### src/rtl/pattern_sweep_controller_if.sv
// rtl/pattern_sweep_controller_if.sv - sweep control, DUT stimulus/response and log stream bundle
interface pattern_sweep_controller_if #(
    parameter int WIDTH = 5
);
    logic             start;
    logic             abort;
    logic [WIDTH-1:0] vec_out;
    logic             dut_resp;
    logic             log_valid;
    logic             log_ready;
    logic [WIDTH-1:0] log_vec;
    logic             log_resp;
    logic             busy;
    logic             done;
    logic [WIDTH:0]   ones_count;
    logic [15:0]      signature;

    modport master (
        input  start, abort, dut_resp, log_ready,
        output vec_out, log_valid, log_vec, log_resp, busy, done, ones_count, signature
    );

    modport slave (
        output start, abort, dut_resp, log_ready,
        input  vec_out, log_valid, log_vec, log_resp, busy, done, ones_count, signature
    );
endinterface

### src/rtl/pattern_sweep_controller.sv
// rtl/pattern_sweep_controller.sv - exhaustive vector sweep with settle, sample and logged responses
// Optional response signature LFSR enabled by PATTERN_SWEEP_SIGNATURE_EN.
module pattern_sweep_controller #(
    parameter int WIDTH      = 5,
    parameter int SETTLE_CYC = 1
) (
    input  logic                      CK,
    input  logic                      reset,
    pattern_sweep_controller_if.master bus
);
    typedef enum logic [2:0] {
        S_IDLE   = 3'd0,
        S_APPLY  = 3'd1,
        S_SETTLE = 3'd2,
        S_SAMPLE = 3'd3,
        S_LOG    = 3'd4,
        S_DONE   = 3'd5
    } state_t;

    localparam logic [WIDTH-1:0] VEC_LAST    = '1;
    localparam logic [WIDTH-1:0] VEC_ONE     = 1;
    localparam logic [WIDTH:0]   ONES_MAX    = {1'b1, {WIDTH{1'b0}}};
    localparam logic [WIDTH:0]   ONES_ONE    = 1;
    localparam logic [7:0]       SETTLE_LAST = (SETTLE_CYC > 0) ? 8'(SETTLE_CYC - 1) : 8'd0;

    state_t           r_state;
    state_t           w_next;
    logic [WIDTH-1:0] r_vec;
    logic [WIDTH-1:0] r_log_vec;
    logic             r_log_resp;
    logic [WIDTH:0]   r_ones;
    logic [7:0]       r_settle_cnt;
    logic             w_abort;
    logic             w_busy;
    logic             w_done;
    logic             w_log_valid;

    // Abort only has meaning once a sweep is running; in IDLE start always wins.
    assign w_abort = bus.abort && (r_state != S_IDLE);

    always_ff @(posedge CK or negedge reset) begin
        if (!reset) begin
            r_state <= S_IDLE;
        end else begin
            r_state <= w_next;
        end
    end

    always_comb begin
        w_next = r_state;
        if (w_abort) begin
            w_next = S_IDLE;
        end else begin
            case (r_state)
                S_IDLE:   if (bus.start) w_next = S_APPLY;
                S_APPLY:  w_next = (SETTLE_CYC == 0) ? S_SAMPLE : S_SETTLE;
                S_SETTLE: if (r_settle_cnt == SETTLE_LAST) w_next = S_SAMPLE;
                S_SAMPLE: w_next = S_LOG;
                S_LOG:    if (bus.log_ready) w_next = (r_vec == VEC_LAST) ? S_DONE : S_APPLY;
                S_DONE:   w_next = S_IDLE;
                default:  w_next = S_IDLE;
            endcase
        end
    end

    always_comb begin
        w_busy      = (r_state != S_IDLE);
        w_done      = (r_state == S_DONE);
        w_log_valid = (r_state == S_LOG);
    end

    always_ff @(posedge CK or negedge reset) begin
        if (!reset) begin
            r_vec        <= '0;
            r_log_vec    <= '0;
            r_log_resp   <= 1'b0;
            r_ones       <= '0;
            r_settle_cnt <= 8'd0;
        end else if (w_abort) begin
            r_vec        <= '0;
            r_settle_cnt <= 8'd0;
        end else begin
            case (r_state)
                S_IDLE: begin
                    if (bus.start) begin
                        r_vec  <= '0;
                        r_ones <= '0;
                    end
                end
                S_APPLY:  r_settle_cnt <= 8'd0;
                S_SETTLE: r_settle_cnt <= r_settle_cnt + 8'd1;
                S_SAMPLE: begin
                    r_log_vec  <= r_vec;
                    r_log_resp <= bus.dut_resp;
                    if (bus.dut_resp && (r_ones != ONES_MAX)) begin
                        r_ones <= r_ones + ONES_ONE;
                    end
                end
                S_LOG: begin
                    // The last vector is held so vec_out never wraps inside a sweep.
                    if (bus.log_ready && (r_vec != VEC_LAST)) begin
                        r_vec <= r_vec + VEC_ONE;
                    end
                end
                default: ;
            endcase
        end
    end

`ifdef PATTERN_SWEEP_SIGNATURE_EN
    logic [15:0] r_sig;

    // CRC-CCITT style shift: feedback is the response XOR the outgoing MSB.
    always_ff @(posedge CK or negedge reset) begin
        if (!reset) begin
            r_sig <= 16'h0000;
        end else if ((r_state == S_IDLE) && bus.start) begin
            r_sig <= 16'hFFFF;
        end else if ((r_state == S_SAMPLE) && !w_abort) begin
            r_sig <= {r_sig[14:0], 1'b0} ^ ((bus.dut_resp ^ r_sig[15]) ? 16'h1021 : 16'h0000);
        end
    end

    assign bus.signature = r_sig;
`else
    assign bus.signature = 16'h0000;
`endif

    assign bus.vec_out    = r_vec;
    assign bus.log_vec    = r_log_vec;
    assign bus.log_resp   = r_log_resp;
    assign bus.log_valid  = w_log_valid;
    assign bus.busy       = w_busy;
    assign bus.done       = w_done;
    assign bus.ones_count = r_ones;
endmodule

### src/flat_wrapper.sv
// flat-port wrapper written by rule: the top's interface ports become plain ports
module pattern_sweep_controller_flat 
#(
    parameter int WIDTH      = 5,
    parameter int SETTLE_CYC = 1
)
  (CK, reset, bus_start, bus_abort, bus_dut_resp, bus_log_ready, bus_vec_out, bus_log_valid, bus_log_vec, bus_log_resp, bus_busy, bus_done, bus_ones_count, bus_signature);
  pattern_sweep_controller_if #(.WIDTH(WIDTH)) bus_i ();
  input  logic CK;
  input  logic reset;
  input wire logic [$bits(bus_i.start)-1:0] bus_start;
  input wire logic [$bits(bus_i.abort)-1:0] bus_abort;
  input wire logic [$bits(bus_i.dut_resp)-1:0] bus_dut_resp;
  input wire logic [$bits(bus_i.log_ready)-1:0] bus_log_ready;
  output wire logic [$bits(bus_i.vec_out)-1:0] bus_vec_out;
  output wire logic [$bits(bus_i.log_valid)-1:0] bus_log_valid;
  output wire logic [$bits(bus_i.log_vec)-1:0] bus_log_vec;
  output wire logic [$bits(bus_i.log_resp)-1:0] bus_log_resp;
  output wire logic [$bits(bus_i.busy)-1:0] bus_busy;
  output wire logic [$bits(bus_i.done)-1:0] bus_done;
  output wire logic [$bits(bus_i.ones_count)-1:0] bus_ones_count;
  output wire logic [$bits(bus_i.signature)-1:0] bus_signature;
  assign bus_i.start = bus_start;
  assign bus_i.abort = bus_abort;
  assign bus_i.dut_resp = bus_dut_resp;
  assign bus_i.log_ready = bus_log_ready;
  assign bus_vec_out = bus_i.vec_out;
  assign bus_log_valid = bus_i.log_valid;
  assign bus_log_vec = bus_i.log_vec;
  assign bus_log_resp = bus_i.log_resp;
  assign bus_busy = bus_i.busy;
  assign bus_done = bus_i.done;
  assign bus_ones_count = bus_i.ones_count;
  assign bus_signature = bus_i.signature;
  pattern_sweep_controller #(.WIDTH(WIDTH), .SETTLE_CYC(SETTLE_CYC)) u_core (.CK(CK), .reset(reset), .bus(bus_i));
endmodule
### config.mk
export PLATFORM = asap7
export DESIGN_NAME = pattern_sweep_controller_flat
export DESIGN_NICKNAME = d
export VERILOG_FILES = /design/src/rtl/pattern_sweep_controller_if.sv /design/src/rtl/pattern_sweep_controller.sv /design/src/flat_wrapper.sv
export SDC_FILE = /design/constraint.sdc
export NUM_CORES = 1
export LEC_CHECK = 0
export BUFFER_PORTS_ARGS = -buffer_cell BUFx2_ASAP7_75t_R
export CELL_PAD_IN_SITES_DETAIL_PLACEMENT = 1
export CELL_PAD_IN_SITES_GLOBAL_PLACEMENT = 1
export CORE_MARGIN = 1
export CORE_UTILIZATION = 43
export CORNER = BC
export CTS_CLUSTER_SIZE = 40
export DETAILED_ROUTE_END_ITERATION = 8
export HOLD_SLACK_MARGIN = 2.0
export PLACE_DENSITY = 0.82
export REMOVE_ABC_BUFFERS = 1
export SLEW_MARGIN = 20
export SYNTH_ARGS = -nofsm -noshare
export SYNTH_HDL_FRONTEND = slang
export SYNTH_SLANG_ARGS = --single-unit
### constraint.sdc
# times in ps, capacitances in fF
create_clock -name CK -period 205 [get_ports CK]
set_input_delay 41 -clock CK [delete_from_list [all_inputs] [get_ports CK]]
set_output_delay 41 -clock CK [all_outputs]
set_load 2 [all_outputs]
== After elaboration in Yosys (flattened, before gate mapping) ==
Index checks and enable logic that the tools add are counted.
W data, S select, Z words.
Word-level totals
  logic and storage cells: 52
  register bits after elaboration: 28
  output and inout bits: 36
  bits of input ports: 6
Cells by class
  multiplexer cells: 15
  bitwise gates (word level): 1
  equality and inequality tests: 14
  reductions and logical operators: 13
  add/sub/neg operators: 3
Operators by type and width (number)
  $pmux W8 S2: 1
  $mux W3: 5
  $mux W5: 3
  $pmux W3 S5: 1
  $mux W6: 2
  $pmux W6 S2: 1
  $pmux W5 S2: 1
  $reduce_bool A3 Y1: 3
  $add A8 B1 Y8 const B: 1
  $logic_not A8 Y1: 1
  $mux W8: 1
  $add A6 B1 Y6 const B: 1
  $eq A3 B2 Y1 const B: 2
  $eq A3 B3 Y1 const B: 2
  $ne A3 B1 Y1 const B: 2
  $ne A3 B2 Y1 const B: 2
  $ne A6 B6 Y1 const B: 1
  $reduce_and A3 Y1: 2
  $add A5 B1 Y5 const B: 1
  $eq A5 B5 Y1 const B: 1
  $ne A5 B5 Y1 const B: 1
  $reduce_and A4 Y1: 1
  $eq A3 B1 Y1 const B: 1
  $logic_and A1 B1 Y1: 3
  6 further kinds: 6

== Depth between registers and ports, before layout ==
Gate-level depths: netlist of run 1.
  depth in word-level cells: 5
  depth in mapped cells: 7
  depth with buffers taken out: 5

== Worst setup path after synthesis of run 1 ==
OpenSTA, ideal clock, no wires.
  kind: reg2reg
  start: reg u_core.r_state[0]
  end: reg u_core.r_settle_cnt[7]
  period minus slack after synthesis: 193.2 ps
  setup time: 14.5 ps
  arrival time: 178.7 ps
  stages on the path, launching flop included: 6
  data required time: 190.5 ps
  path slack: 11.8 ps
  path through: DFFASRHQNx1 > AND2x2 > AO221x1 > OR4x1 > XOR2x2 > AND2x4
Between the ends
  cells in the longest elaborated chain, start to end: 3
  elaborated cells between the ends (all ways): 7
Ends and longest elaborated chain
  start, declared: RTL line pattern_sweep_controller.sv:26  | state_t r_state;
  start signal, assigned: RTL line pattern_sweep_controller.sv:45  | r_state <= w_next;
  $eq A3 B2 Y1 (tied with other cells): RTL line pattern_sweep_controller.sv:83  | case (r_state)
  $pmux W8 S2 / $logic_and A1 B1 Y1 (equally long branches): RTL line pattern_sweep_controller.sv:83, pattern_sweep_controller.sv:39
  $mux W8 / $reduce_bool A3 Y1 (equally long branches)
  end signal, assigned: RTL line pattern_sweep_controller.sv:91  | S_SETTLE: r_settle_cnt <= r_settle_cnt + 8'd1;
  end, declared: RTL line pattern_sweep_controller.sv:32  | logic [7:0] r_settle_cnt;
Parallel ways exist; a longest one is shown, timed or not.
A chain may end at the register's enable or synchronous reset.

== Worst setup path after layout of run 1 ==
  start: reg u_core.r_state[1]
  end: reg u_core.r_ones[3], in the netlist u_core.bus.ones_count[3]
Between the ends
  cells in the longest elaborated chain, start to end: 4
  elaborated cells between the ends (all ways): 10
Ends and longest elaborated chain
  branches (longest 4 deep; another with $reduce_and A4 Y1)
  end signal, assigned: RTL line pattern_sweep_controller.sv:96  | r_ones <= r_ones + ONES_ONE;
  end, declared: RTL line pattern_sweep_controller.sv:31  | logic [WIDTH:0] r_ones;
Parallel ways; which one is timed is not known.

==> results of run 1 <==
==> final timing paths <==
check / startpoint / end / slack, ps
setup / recovery: u_core.r_state[1]$_DFFE_PN0P_ / u_core.bus.ones_count[3]$_DFFE_PN0P_ / 2
setup reg to reg: u_core.r_state[1]$_DFFE_PN0P_ / u_core.bus.ones_count[3]$_DFFE_PN0P_ / 2
hold reg to reg: u_core.bus.ones_count[4]$_DFFE_PN0P_ / u_core.bus.ones_count[4]$_DFFE_PN0P_ / 46
hold / removal: reset / u_core.bus.log_vec[4]$_DFFE_PN0P_ / 10
max in group asynchronous: reset / u_core.r_state[1]$_DFFE_PN0P_ / 170
min in group CK: bus_dut_resp / u_core.bus.log_resp$_DFFE_PN0P_ / 25
==> worst reg2reg max path: cells and delay by family, from the launching register on <==
kind	cells	stage delay (ps)
simple gates	3	57
compound gates	2	33
buf+inv	2	41
flops	1	61
==> logic make-up (layout without fill, tap and decap cells) <==
| logic type | Yosys count | count (layout) |
|---|---|---|
| XOR/XNOR | 3 | 3 |
| AO/OA/AOI/OAI | 40 | 40 |
| AND/OR/NAND/NOR | 70 | 70 |
| flip-flops | 28 | 28 |
| other | 2 | 44 |
| buffers and inverters | 53 | 81 |
| adder cells (fa/ha/maj) | 1 | 1 |
==> sequential cells by signal (all words and copies together) (netlist names) <==
register and count:
u_core.r_settle_cnt 8, u_core.bus.ones_count 6, u_core.bus.log_vec 5, u_core.bus.vec_out 5
u_core.r_state 3, u_core.bus.log_resp 1
==> synth_stat cells, types with 4 or more instances <==
cell type / count
BUFx2: 18
OR2x2: 4
INVx1: 28
AND3x1: 14
OR3x1: 12
AO32x1: 4
OA21x2: 8
OAI21x1: 5
NOR2x1: 7
NAND2x1: 6
AND4x1: 7
AO21x1: 14
AND2x2: 10
AO221x1: 4
DFFASRHQNx1: 28
==> cell type report <==
| type | count | area [sq um] |
|---|---|---|
| fill | 447 | 26.5 |
| multi-input combinational | 114 | 11.7 |
| sequential | 28 | 10.6 |
| timing repair buffer | 47 | 3.81 |
| tie | 44 | 1.92 |
| tap | 56 | 1.63 |
| inverter | 30 | 1.37 |
| clock buffer | 4 | 0.394 |
==> stage by stage <==
| step | area (sq um) | power (mW) | setup slack (ps) | setup TNS (ps) |
|---|---|---|---|---|
| 2_1_floorplan | 25.5 | 0.574 | -9.82 | -29.6 |
| 3_3_place_gp | 30.3 | 0.695 | 10.8 | 0 |
| 3_5_place_dp | 30.3 | 0.699 | 8.20 | 0 |
| 4_1_cts | 31.0 | 0.823 | 0.991 | 0 |
| 5_1_grt | 31.5 | 0.883 | -3.93 | -7.83 |
| 6_report | 31.5 | 0.850 | 2.14 | 0 |
==> report_power, final <==
group          switching (mW)  internal [mW]
Combinational           0.260          0.249
Sequential             0.0286          0.208
Clock                  0.0620         0.0422
Total                   0.350          0.500
==> placed cells by master (no fill, tap or decap) <==
cell         instances
BUFx2               26
XOR2x2               2
MAJx2                1
OAI21x1              5
TIELOx1             16
OA211x2              2
AO31x2               1
AND2x2              10
BUFx8                1
BUFx4f               1
OR5x1                3
INVx2                4
AND5x1               2
AO221x1              4
AO22x1               1
NAND2x1              6
AO21x1              14
AO32x1               4
XNOR2x2              1
OR3x1               12
BUFx3               23
NOR2x1               7
AND2x4               1
NAND3x1              1
OR2x2                4
TIEHIx1             28
DFFASRHQNx1         28
OA21x2               8
OR4x1                3
AND4x1               7
AND3x1              13
AND3x4               1
INVx1               26
AOI211x1             1
==> per-layer routing <==
metal / wire length, um / part of all wire [%] / global-route usage (%)
M3: 245 / 46 / 13.5
M4: 43 / 8.1 / 1.60
M5: 16 / 3.0 / 1.67
M7: 0 / 0 / 0
M6: 0 / 0 / 0
M2: 229 / 43 / 16.6
==> repair_timing <==
action                                  CTS  global route
pin swaps                                 0             6
setup buffers                             4             3
gates resized for setup                   2             5
endpoints found under the setup margin    3             5
==> flow_summary.ini, run 1 <==
[worst_setup_path]
criticalPathCategory = reg2reg
worst_setup_path_start_kind = flip-flop
cp_slowest_cell = DFFASRHQNx1
crit_family = flip-flops
worstSetupEndpointType = flip-flop
crit_chain = BUFx3 -> OR3x1 -> AO21x1 -> OR5x1 -> BUFx3 -> NOR2x1 -> AO21x1
cp.arrival_ps = 230
cpPeakStageDelay_ps = 61
critPathRequiredTime_ps = 232
worst-path-stages = 7
reg2reg_depth = 7
worst-path-max-fanout = 6
path_buf_inv = 2

[cts]
ctsHoldBuffers = 0
cts_sinks = 28
cts_made_buffers = 3
cts_max_level = 1
cts_buffer_depth = 2
cts_tree = done
root_buffer = BUFx2
clk_pin_slew_ps = 36
clock_latency_ps = 39

[route]
drc = 0
via_per_inst = 6.08
drt_iter0_drc = 39
firstDrtPassIters = 4
postRouteAntennaNets = 0
num_vias = 1964
finalWirelength_um = 534
wl_per_cell_um = 1.65

[grt]
grt_pass1_vias = 1849
grt_first_pass_wirelength_um = 876
grt_max_degree = 29
grt_use_total_pct = 6.86
overflow = 0

[logic_synthesis]
synth_top_area_cell = DFFASRHQNx1
syn_area_sq_um = 25.5
synthSimpleGateAreaFrac_pct = 25.7
post_synth_xor_area_fraction_pct = 1.89
synth_comb_area_leader = simple AND/OR/NAND/NOR gates
synth_ff_type = DFFASRHQNx1
ys_warn_count = 1
ys_ff_latch = 28
async_reset_ff_share_pct = 100
synthCells = 197
syn-mean-instance-area_sq_um = 0.130
yosysSeqAreaShare_pct = 41.6
synthAdderAreaFrac_pct = 0.514
synth_top_area_share_pct = 41.6
yosysUniqueCellTypes = 32
synth_compound_area_share_pct = 17.4
synth_area_leaders = DFFASRHQNx1, BUFx2, AND3x1

[hold_path]
hold_path_class = in2async

[sta]
skew_ps = 4.29
max-slew-margin-rel_pct = 70.5
tightest_slew_ps = 94.3
period_needed_ps = 203
drv_slew = 0
period_share_pct = 99.0
holdWs_ps = 9.78
hold_viol = 0
rsz0062_at_grt = yes
max_freq_mhz = 4930
setup_viol = 0

[power]
pwr_density_cell_nw_per_um2 = 27000
cellLeakagePower_nw = 16.1
ir_drop_v = 0.00637

[die]
fp.coreArea_sq_um = 58.0
ioPinCount = 42
fp.dieH_um = 9.70
dieArea_sq_um = 94.1
die-width_um = 9.70
num_rows = 28
initial_core_util_pct = 44.0

[final_layout]
fin_cells = 323
diodes = 0
drive_above_1_share_pct = 32.2
area_delta_synth_final_pct = 23.3
final_util_pct = 54.3
nNetsFinal = 274

[run_status]
status = finished, final reports clean

[placement]
globalplace.congestion = 0.531
numPortBuffers = 25
dp.cells = 312
dpl.hpwl_um = 402

[flow_run]
cap_viol_max_count = 0
(Power assumes the default switching activity.)
==> inputs of run 2 (changes only) <==
--- a/config.mk
+++ b/config.mk
@@ -14,6 +14,7 @@
 export CTS_CLUSTER_SIZE = 40
 export DETAILED_ROUTE_END_ITERATION = 8
 export HOLD_SLACK_MARGIN = 2.0
+export MAX_ROUTING_LAYER = M5
 export PLACE_DENSITY = 0.82
 export REMOVE_ABC_BUFFERS = 1
 export SLEW_MARGIN = 20
==> run 2 against run 1 <==
Via count down 0.76%; clock skew fell by 0.62 ps; critical path type is now reg2out; clock-buffer cell count down 1; sequential share of layout area decreased by 0.36 points; clock power fell by 22%; worst hold slack gained 0.80 ps; worst setup slack lost 0.71 ps.
==> flow_summary.ini, run 2 (synthesis gave the netlist of run 1 again) <==
[sta]
setup_viol = 0
skew_ps = 3.67
worst_slack_ps = 1.43
max_freq_mhz = 4910
period_share_pct = 99.3
period_needed_ps = 204
tightest_slew_ps = 89.9
max-slew-margin-rel_pct = 71.9
drv_slew = 0
hold_viol = 0
rsz0062_at_grt = yes

[die]
ioPinCount = 42
die-width_um = 9.70
num_rows = 28
fp.dieH_um = 9.70
dieArea_sq_um = 94.1
fp.coreArea_sq_um = 58.0
initial_core_util_pct = 44.0

[cts]
cts_sinks = 28
ctsHoldBuffers = 0
cts_made_buffers = 3
clk_pin_slew_ps = 34
cts_max_level = 1
cts_tree = done
clock_latency_ps = 39
root_buffer = BUFx2
cts_buffer_depth = 2

[power]
ir_drop_v = 0.00683
cellLeakagePower_nw = 16.4
power_mw = 0.855
pwr_density_cell_nw_per_um2 = 26900

[route]
via_per_inst = 5.94
finalWirelength_um = 552
wl_per_cell_um = 1.68
wl_m2_um = 230
wl_m4_um = 36
m3WireLength_um = 266
highest-signal-layer = M5
drc = 0
postRouteAntennaNets = 0
firstDrtPassIters = 4
num_vias = 1949
drt_iter0_drc = 35

[grt]
grt_use_total_pct = 9.04
grt_first_pass_wirelength_um = 860
overflow = 0
grt_max_degree = 29
grt_pass1_vias = 1871

[worst_setup_path]
cp.arrival_ps = 163
path_common_cell = AND2x2
crit_chain = AND2x2 -> AND2x2 -> BUFx2
worst-path-max-fanout = 7
worstSetupStartpoint = u_core.r_state[1]$_DFFE_PN0P_
cp_slowest_cell = DFFASRHQNx1
critPathRequiredTime_ps = 164
criticalPathCategory = reg2out
worst_setup_path_start_kind = flip-flop
worstReg2RegStart = u_core.r_state[2]$_DFFE_PN0P_
cpPeakStageDelay_ps = 64
worstSetupEndpointType = primary output

[final_layout]
diodes = 0
final_util_pct = 54.9
regMostFlops = u_core.r_settle_cnt
largest_register_ffs = 8
final_area_sq_um = 31.8
nNetsFinal = 280
fin_cells = 328
area_delta_synth_final_pct = 24.6
final_cell_mix = BUFx3, DFFASRHQNx1, TIEHIx1
drive_above_1_share_pct = 33.1
fill_cells = 447
final_common_cell = BUFx3

[placement]
dp.cells = 312
numPortBuffers = 25
globalplace.congestion = 0.578
pre_cts_slack_ps = 8.40
placed_cell_area_sq_um = 30.3
dpl.hpwl_um = 401

[hold_path]
hold_path_class = in2async

[run_status]
status = finished, final reports clean

[flow_run]
cap_viol_max_count = 0
-- run 2: final cells by class --
cell class / instances / area [sq um] / share of cell area [%]
Tie cell: 44 / 1.92 / 6.05
Inverter: 30 / 1.36 / 4.26
Tap cell: 56 / 1.63 / 5.14
Sequential cell: 28 / 10.6 / 33.4
Clock buffer: 3 / 0.219 / 0.688
Multi-Input combinational cell: 114 / 11.7 / 36.9
Timing Repair Buffer: 53 / 4.33 / 13.6
-- run 2: critical path: cells and delay by family (launching register included) --
family	cells	cell delay (ps)
flip-flops	1	64
buffers and inverters	1	15
AND/OR/NAND/NOR	2	44
-- run 2: final timing paths --
kind,cells past startpoint,end,slack (ps)
setup / recovery,3,bus_log_valid,1
hold / removal,1,u_core.bus.log_vec[4]$_DFFE_PN0P_,11
setup reg to reg,6,u_core.r_settle_cnt[7]$_DFFE_PN0P_,3
hold reg to reg,1,u_core.bus.ones_count[4]$_DFFE_PN0P_,47
max in group asynchronous,1,u_core.r_settle_cnt[0]$_DFFE_PN0P_,173
min in group CK,3,u_core.bus.log_resp$_DFFE_PN0P_,24
-- run 2: metrics by stage --
stage | setup TNS (ps) | hold WS [ps]
2_1_floorplan | -29.6 | 24.1
3_3_place_gp | 0 | 44.9
3_5_place_dp | 0 | 46.0
4_1_cts | 0 | 12.7
5_1_grt | -8.17 | 11.1
6_report | 0 | 10.6
-- run 2: what timing repair did --
action	4_1_cts	5_1_grt
gates resized for setup	1	5
pin swaps	0	6
endpoints found under the setup margin	3	7
setup buffers	5	8
-- run 2: layer usage --
| metal | vias up | global-route usage, % |
|---|---|---|
| M2 | 1057 | 16.5 |
| M6 | 0 | - |
| M5 | 0 | 2.55 |
| M7 | - | - |
| M3 | 103 | 13.4 |
| M4 | 23 | 1.48 |
| M1 | 766 | - |
-- run 2: where the power goes --
group	internal (mW)	total, mW	leakage [nW]	switching (mW)
clock	0.0202	0.0813	0.130	0.0611
sequential	0.208	0.238	2.92	0.0301
combinational	0.271	0.535	13.3	0.264
total	0.500	0.855	16.4	0.355
==> inputs of run 3 (changes only) <==
--- a/config.mk
+++ b/config.mk
@@ -5,18 +5,19 @@
 export SDC_FILE = /design/constraint.sdc
 export NUM_CORES = 1
 export LEC_CHECK = 0
-export BUFFER_PORTS_ARGS = -buffer_cell BUFx2_ASAP7_75t_R
 export CELL_PAD_IN_SITES_DETAIL_PLACEMENT = 1
 export CELL_PAD_IN_SITES_GLOBAL_PLACEMENT = 1
 export CORE_MARGIN = 1
-export CORE_UTILIZATION = 43
+export CORE_UTILIZATION = 49
 export CORNER = BC
 export CTS_CLUSTER_SIZE = 40
 export DETAILED_ROUTE_END_ITERATION = 8
+export DONT_BUFFER_PORTS = 1
 export HOLD_SLACK_MARGIN = 2.0
 export MAX_ROUTING_LAYER = M5
 export PLACE_DENSITY = 0.82
 export REMOVE_ABC_BUFFERS = 1
+export SKIP_CTS_REPAIR_TIMING = 1
 export SLEW_MARGIN = 20
 export SYNTH_ARGS = -nofsm -noshare
 export SYNTH_HDL_FRONTEND = slang
==> constraint.sdc (replaced) <==
# times in ps, capacitances in fF
create_clock -name CK -period 205 [get_ports CK]
set_input_delay 20.5 -clock CK [delete_from_list [all_inputs] [get_ports CK]]
set_output_delay 20.5 -clock CK [all_outputs]
set_load 2 [all_outputs]
==> run 3 against run 2 <==
Via count fell by 3.5%; first-iteration DRC count rose by 100%; sequential power barely moved; cell area fell by 8.3%; clock-buffer cell count did not move; power fell by 11%; worst hold slack got worse by 5.9 ps; register-to-register slack improved by 5 ps; largest cell class unchanged; highest routed layer unchanged.
==> flow_summary.ini, run 3 (synthesis gave the netlist of run 1 again) <==
[placement]
dp.cells = 280
dpl.hpwl_um = 403
globalplace.congestion = 0.614
placed_cell_area_sq_um = 28.1
numPortBuffers = 0
pre_cts_slack_ps = 6.23

[cts]
cts_made_buffers = 3
cts_tree = done
clk_pin_slew_ps = 35
cts_max_level = 1
cts_buffer_depth = 2
root_buffer = BUFx2
clock_latency_ps = 39
cts_sinks = 28

[power]
power.share.switching_pct = 43.8
ir_drop_v = 0.00507
cellLeakagePower_nw = 14.1
switchingPower_mw = 0.332
p_int_mw = 0.426
pwr_density_cell_nw_per_um2 = 26000
p_clk_share_pct = 11.4
power_mw = 0.758
pwr-share-comb_pct = 57.6
seqPwrFrac_pct = 31.0

[die]
initial_core_util_pct = 50.6
num_rows = 26
die-width_um = 9.22
fp.dieH_um = 9.22
ioPinCount = 42
fp.coreArea_sq_um = 50.4
dieArea_sq_um = 84.9

[route]
num_vias = 1881
wl_m2_um = 199
finalWirelength_um = 523
postRouteAntennaNets = 0
via_per_inst = 6.40
drt_iter0_drc = 70
wl_per_cell_um = 1.78
m3WireLength_um = 257
firstDrtPassIters = 3
drc = 0
wl_m4_um = 46

[worst_setup_path]
criticalPathCategory = reg2reg
reg2reg_depth = 7
worst-path-max-fanout = 6
worstReg2RegStart = u_core.r_state[1]$_DFFE_PN0P_
worstSetupStartpoint = u_core.r_state[1]$_DFFE_PN0P_
critPathRequiredTime_ps = 233
worst_setup_path_start_kind = flip-flop
cp.arrival_ps = 226
worstSetupEndpointType = flip-flop

[sta]
hold_viol = 0
setup_viol = 0
drv_slew = 0
worst_slack_ps = 7.72
skew_ps = 3.61
tightest_slew_ps = 86.9
period_share_pct = 96.2
max_freq_mhz = 5070
period_needed_ps = 197
max-slew-margin-rel_pct = 72.9
rsz0062_at_grt = no

[grt]
overflow = 0
grt_use_total_pct = 9.82
grt_first_pass_wirelength_um = 837
grt_pass1_vias = 1699
grt_max_degree = 29

[final_layout]
area_delta_synth_final_pct = 14.3
fin_cells = 294
regMostFlops = u_core.r_settle_cnt
largest_register_ffs = 8
fill_cells = 398
nNetsFinal = 249
final_cell_mix = INVx1, DFFASRHQNx1, TIEHIx1
final_util_pct = 57.8
drive_above_1_share_pct = 24.0
final_area_sq_um = 29.2
diodes = 0

[hold_path]
worstHoldStart = bus_start
hold_path_class = in2reg
min_path_cells = 4

[flow_run]
cap_viol_max_count = 0

[run_status]
status = finished, final reports clean
==> run 3: cell count changes in the layout (fill, tap and decap cells not counted) <==
cell / previous run / this run
INVx3: 0 / 1
AND3x4: 1 / 0
BUFx2: 26 / 11
INVx2: 3 / 2
INVx1: 27 / 28
AND3x1: 13 / 14
BUFx4f: 1 / 0
BUFx3: 29 / 13
BUFx6f: 0 / 1
==> run 3: power groups by stage <==
stage / Clock (mW) / Sequential [mW] / Combinational, mW
2_1_floorplan: 0 / 0.271 / 0.303
3_5_place_dp: 0 / 0.248 / 0.407
5_1_grt: 0.0941 / 0.237 / 0.457
4_1_cts: 0.0896 / 0.243 / 0.408
3_3_place_gp: 0 / 0.246 / 0.400
6_report: 0.0864 / 0.235 / 0.437
==> run 3: cell type report <==
cell class              instances  area, sq um  share of cell area (%)
clock buffers                   3        0.219                   0.750
clock inverters                 1       0.0729                   0.250
inverters                      30         1.34                    4.60
multi-input cells             114         11.6                    39.8
flip-flops and latches         28         10.6                    36.4
well taps                      52         1.52                    5.20
tie cells                      44         1.92                    6.60
repair buffers                 22         1.87                    6.40
==> run 3: per-layer routing <==
| layer | vias up | GRT usage [%] | share of wire [%] |
|---|---|---|---|
| M7 | - | - | 0 |
| M2 | 1040 | 17.0 | 38 |
| M4 | 23 | 2.14 | 8.8 |
| M1 | 705 | - | - |
| M5 | 0 | 2.19 | 3.6 |
| M3 | 113 | 15.3 | 49 |
| M6 | 0 | - | 0 |
==> run 3: stage by stage <==
stage	setup TNS [ps]	hold slack [ps]
after floorplan	-29.6	3.60
after global placement	0	4.42
after detailed placement	0	4.31
after CTS	0	-42.6
after global routing	0	3.39
final	0	4.66
==> run 3: path summary, 6_finish.rpt <==
check,endpoint,slack [ps]
worst max-delay path,u_core.r_settle_cnt[6]$_DFFE_PN0P_,8
worst min-delay path,u_core.bus.ones_count[4]$_DFFE_PN0P_,5
worst max register to register,u_core.r_settle_cnt[6]$_DFFE_PN0P_,8
worst min register to register,u_core.bus.ones_count[4]$_DFFE_PN0P_,46
max in group asynchronous,u_core.bus.ones_count[3]$_DFFE_PN0P_,141
min in group asynchronous,u_core.bus.ones_count[2]$_DFFE_PN0P_,12
==> run 3: worst max-delay path, cell delays in order (launching register included) <==
cell and delay (ps):
DFFASRHQNx1 61, BUFx3 22, OAI21x1 10, AO221x1 24
BUFx3 16, OR3x1 24, NAND2x1 9, AND3x1 19
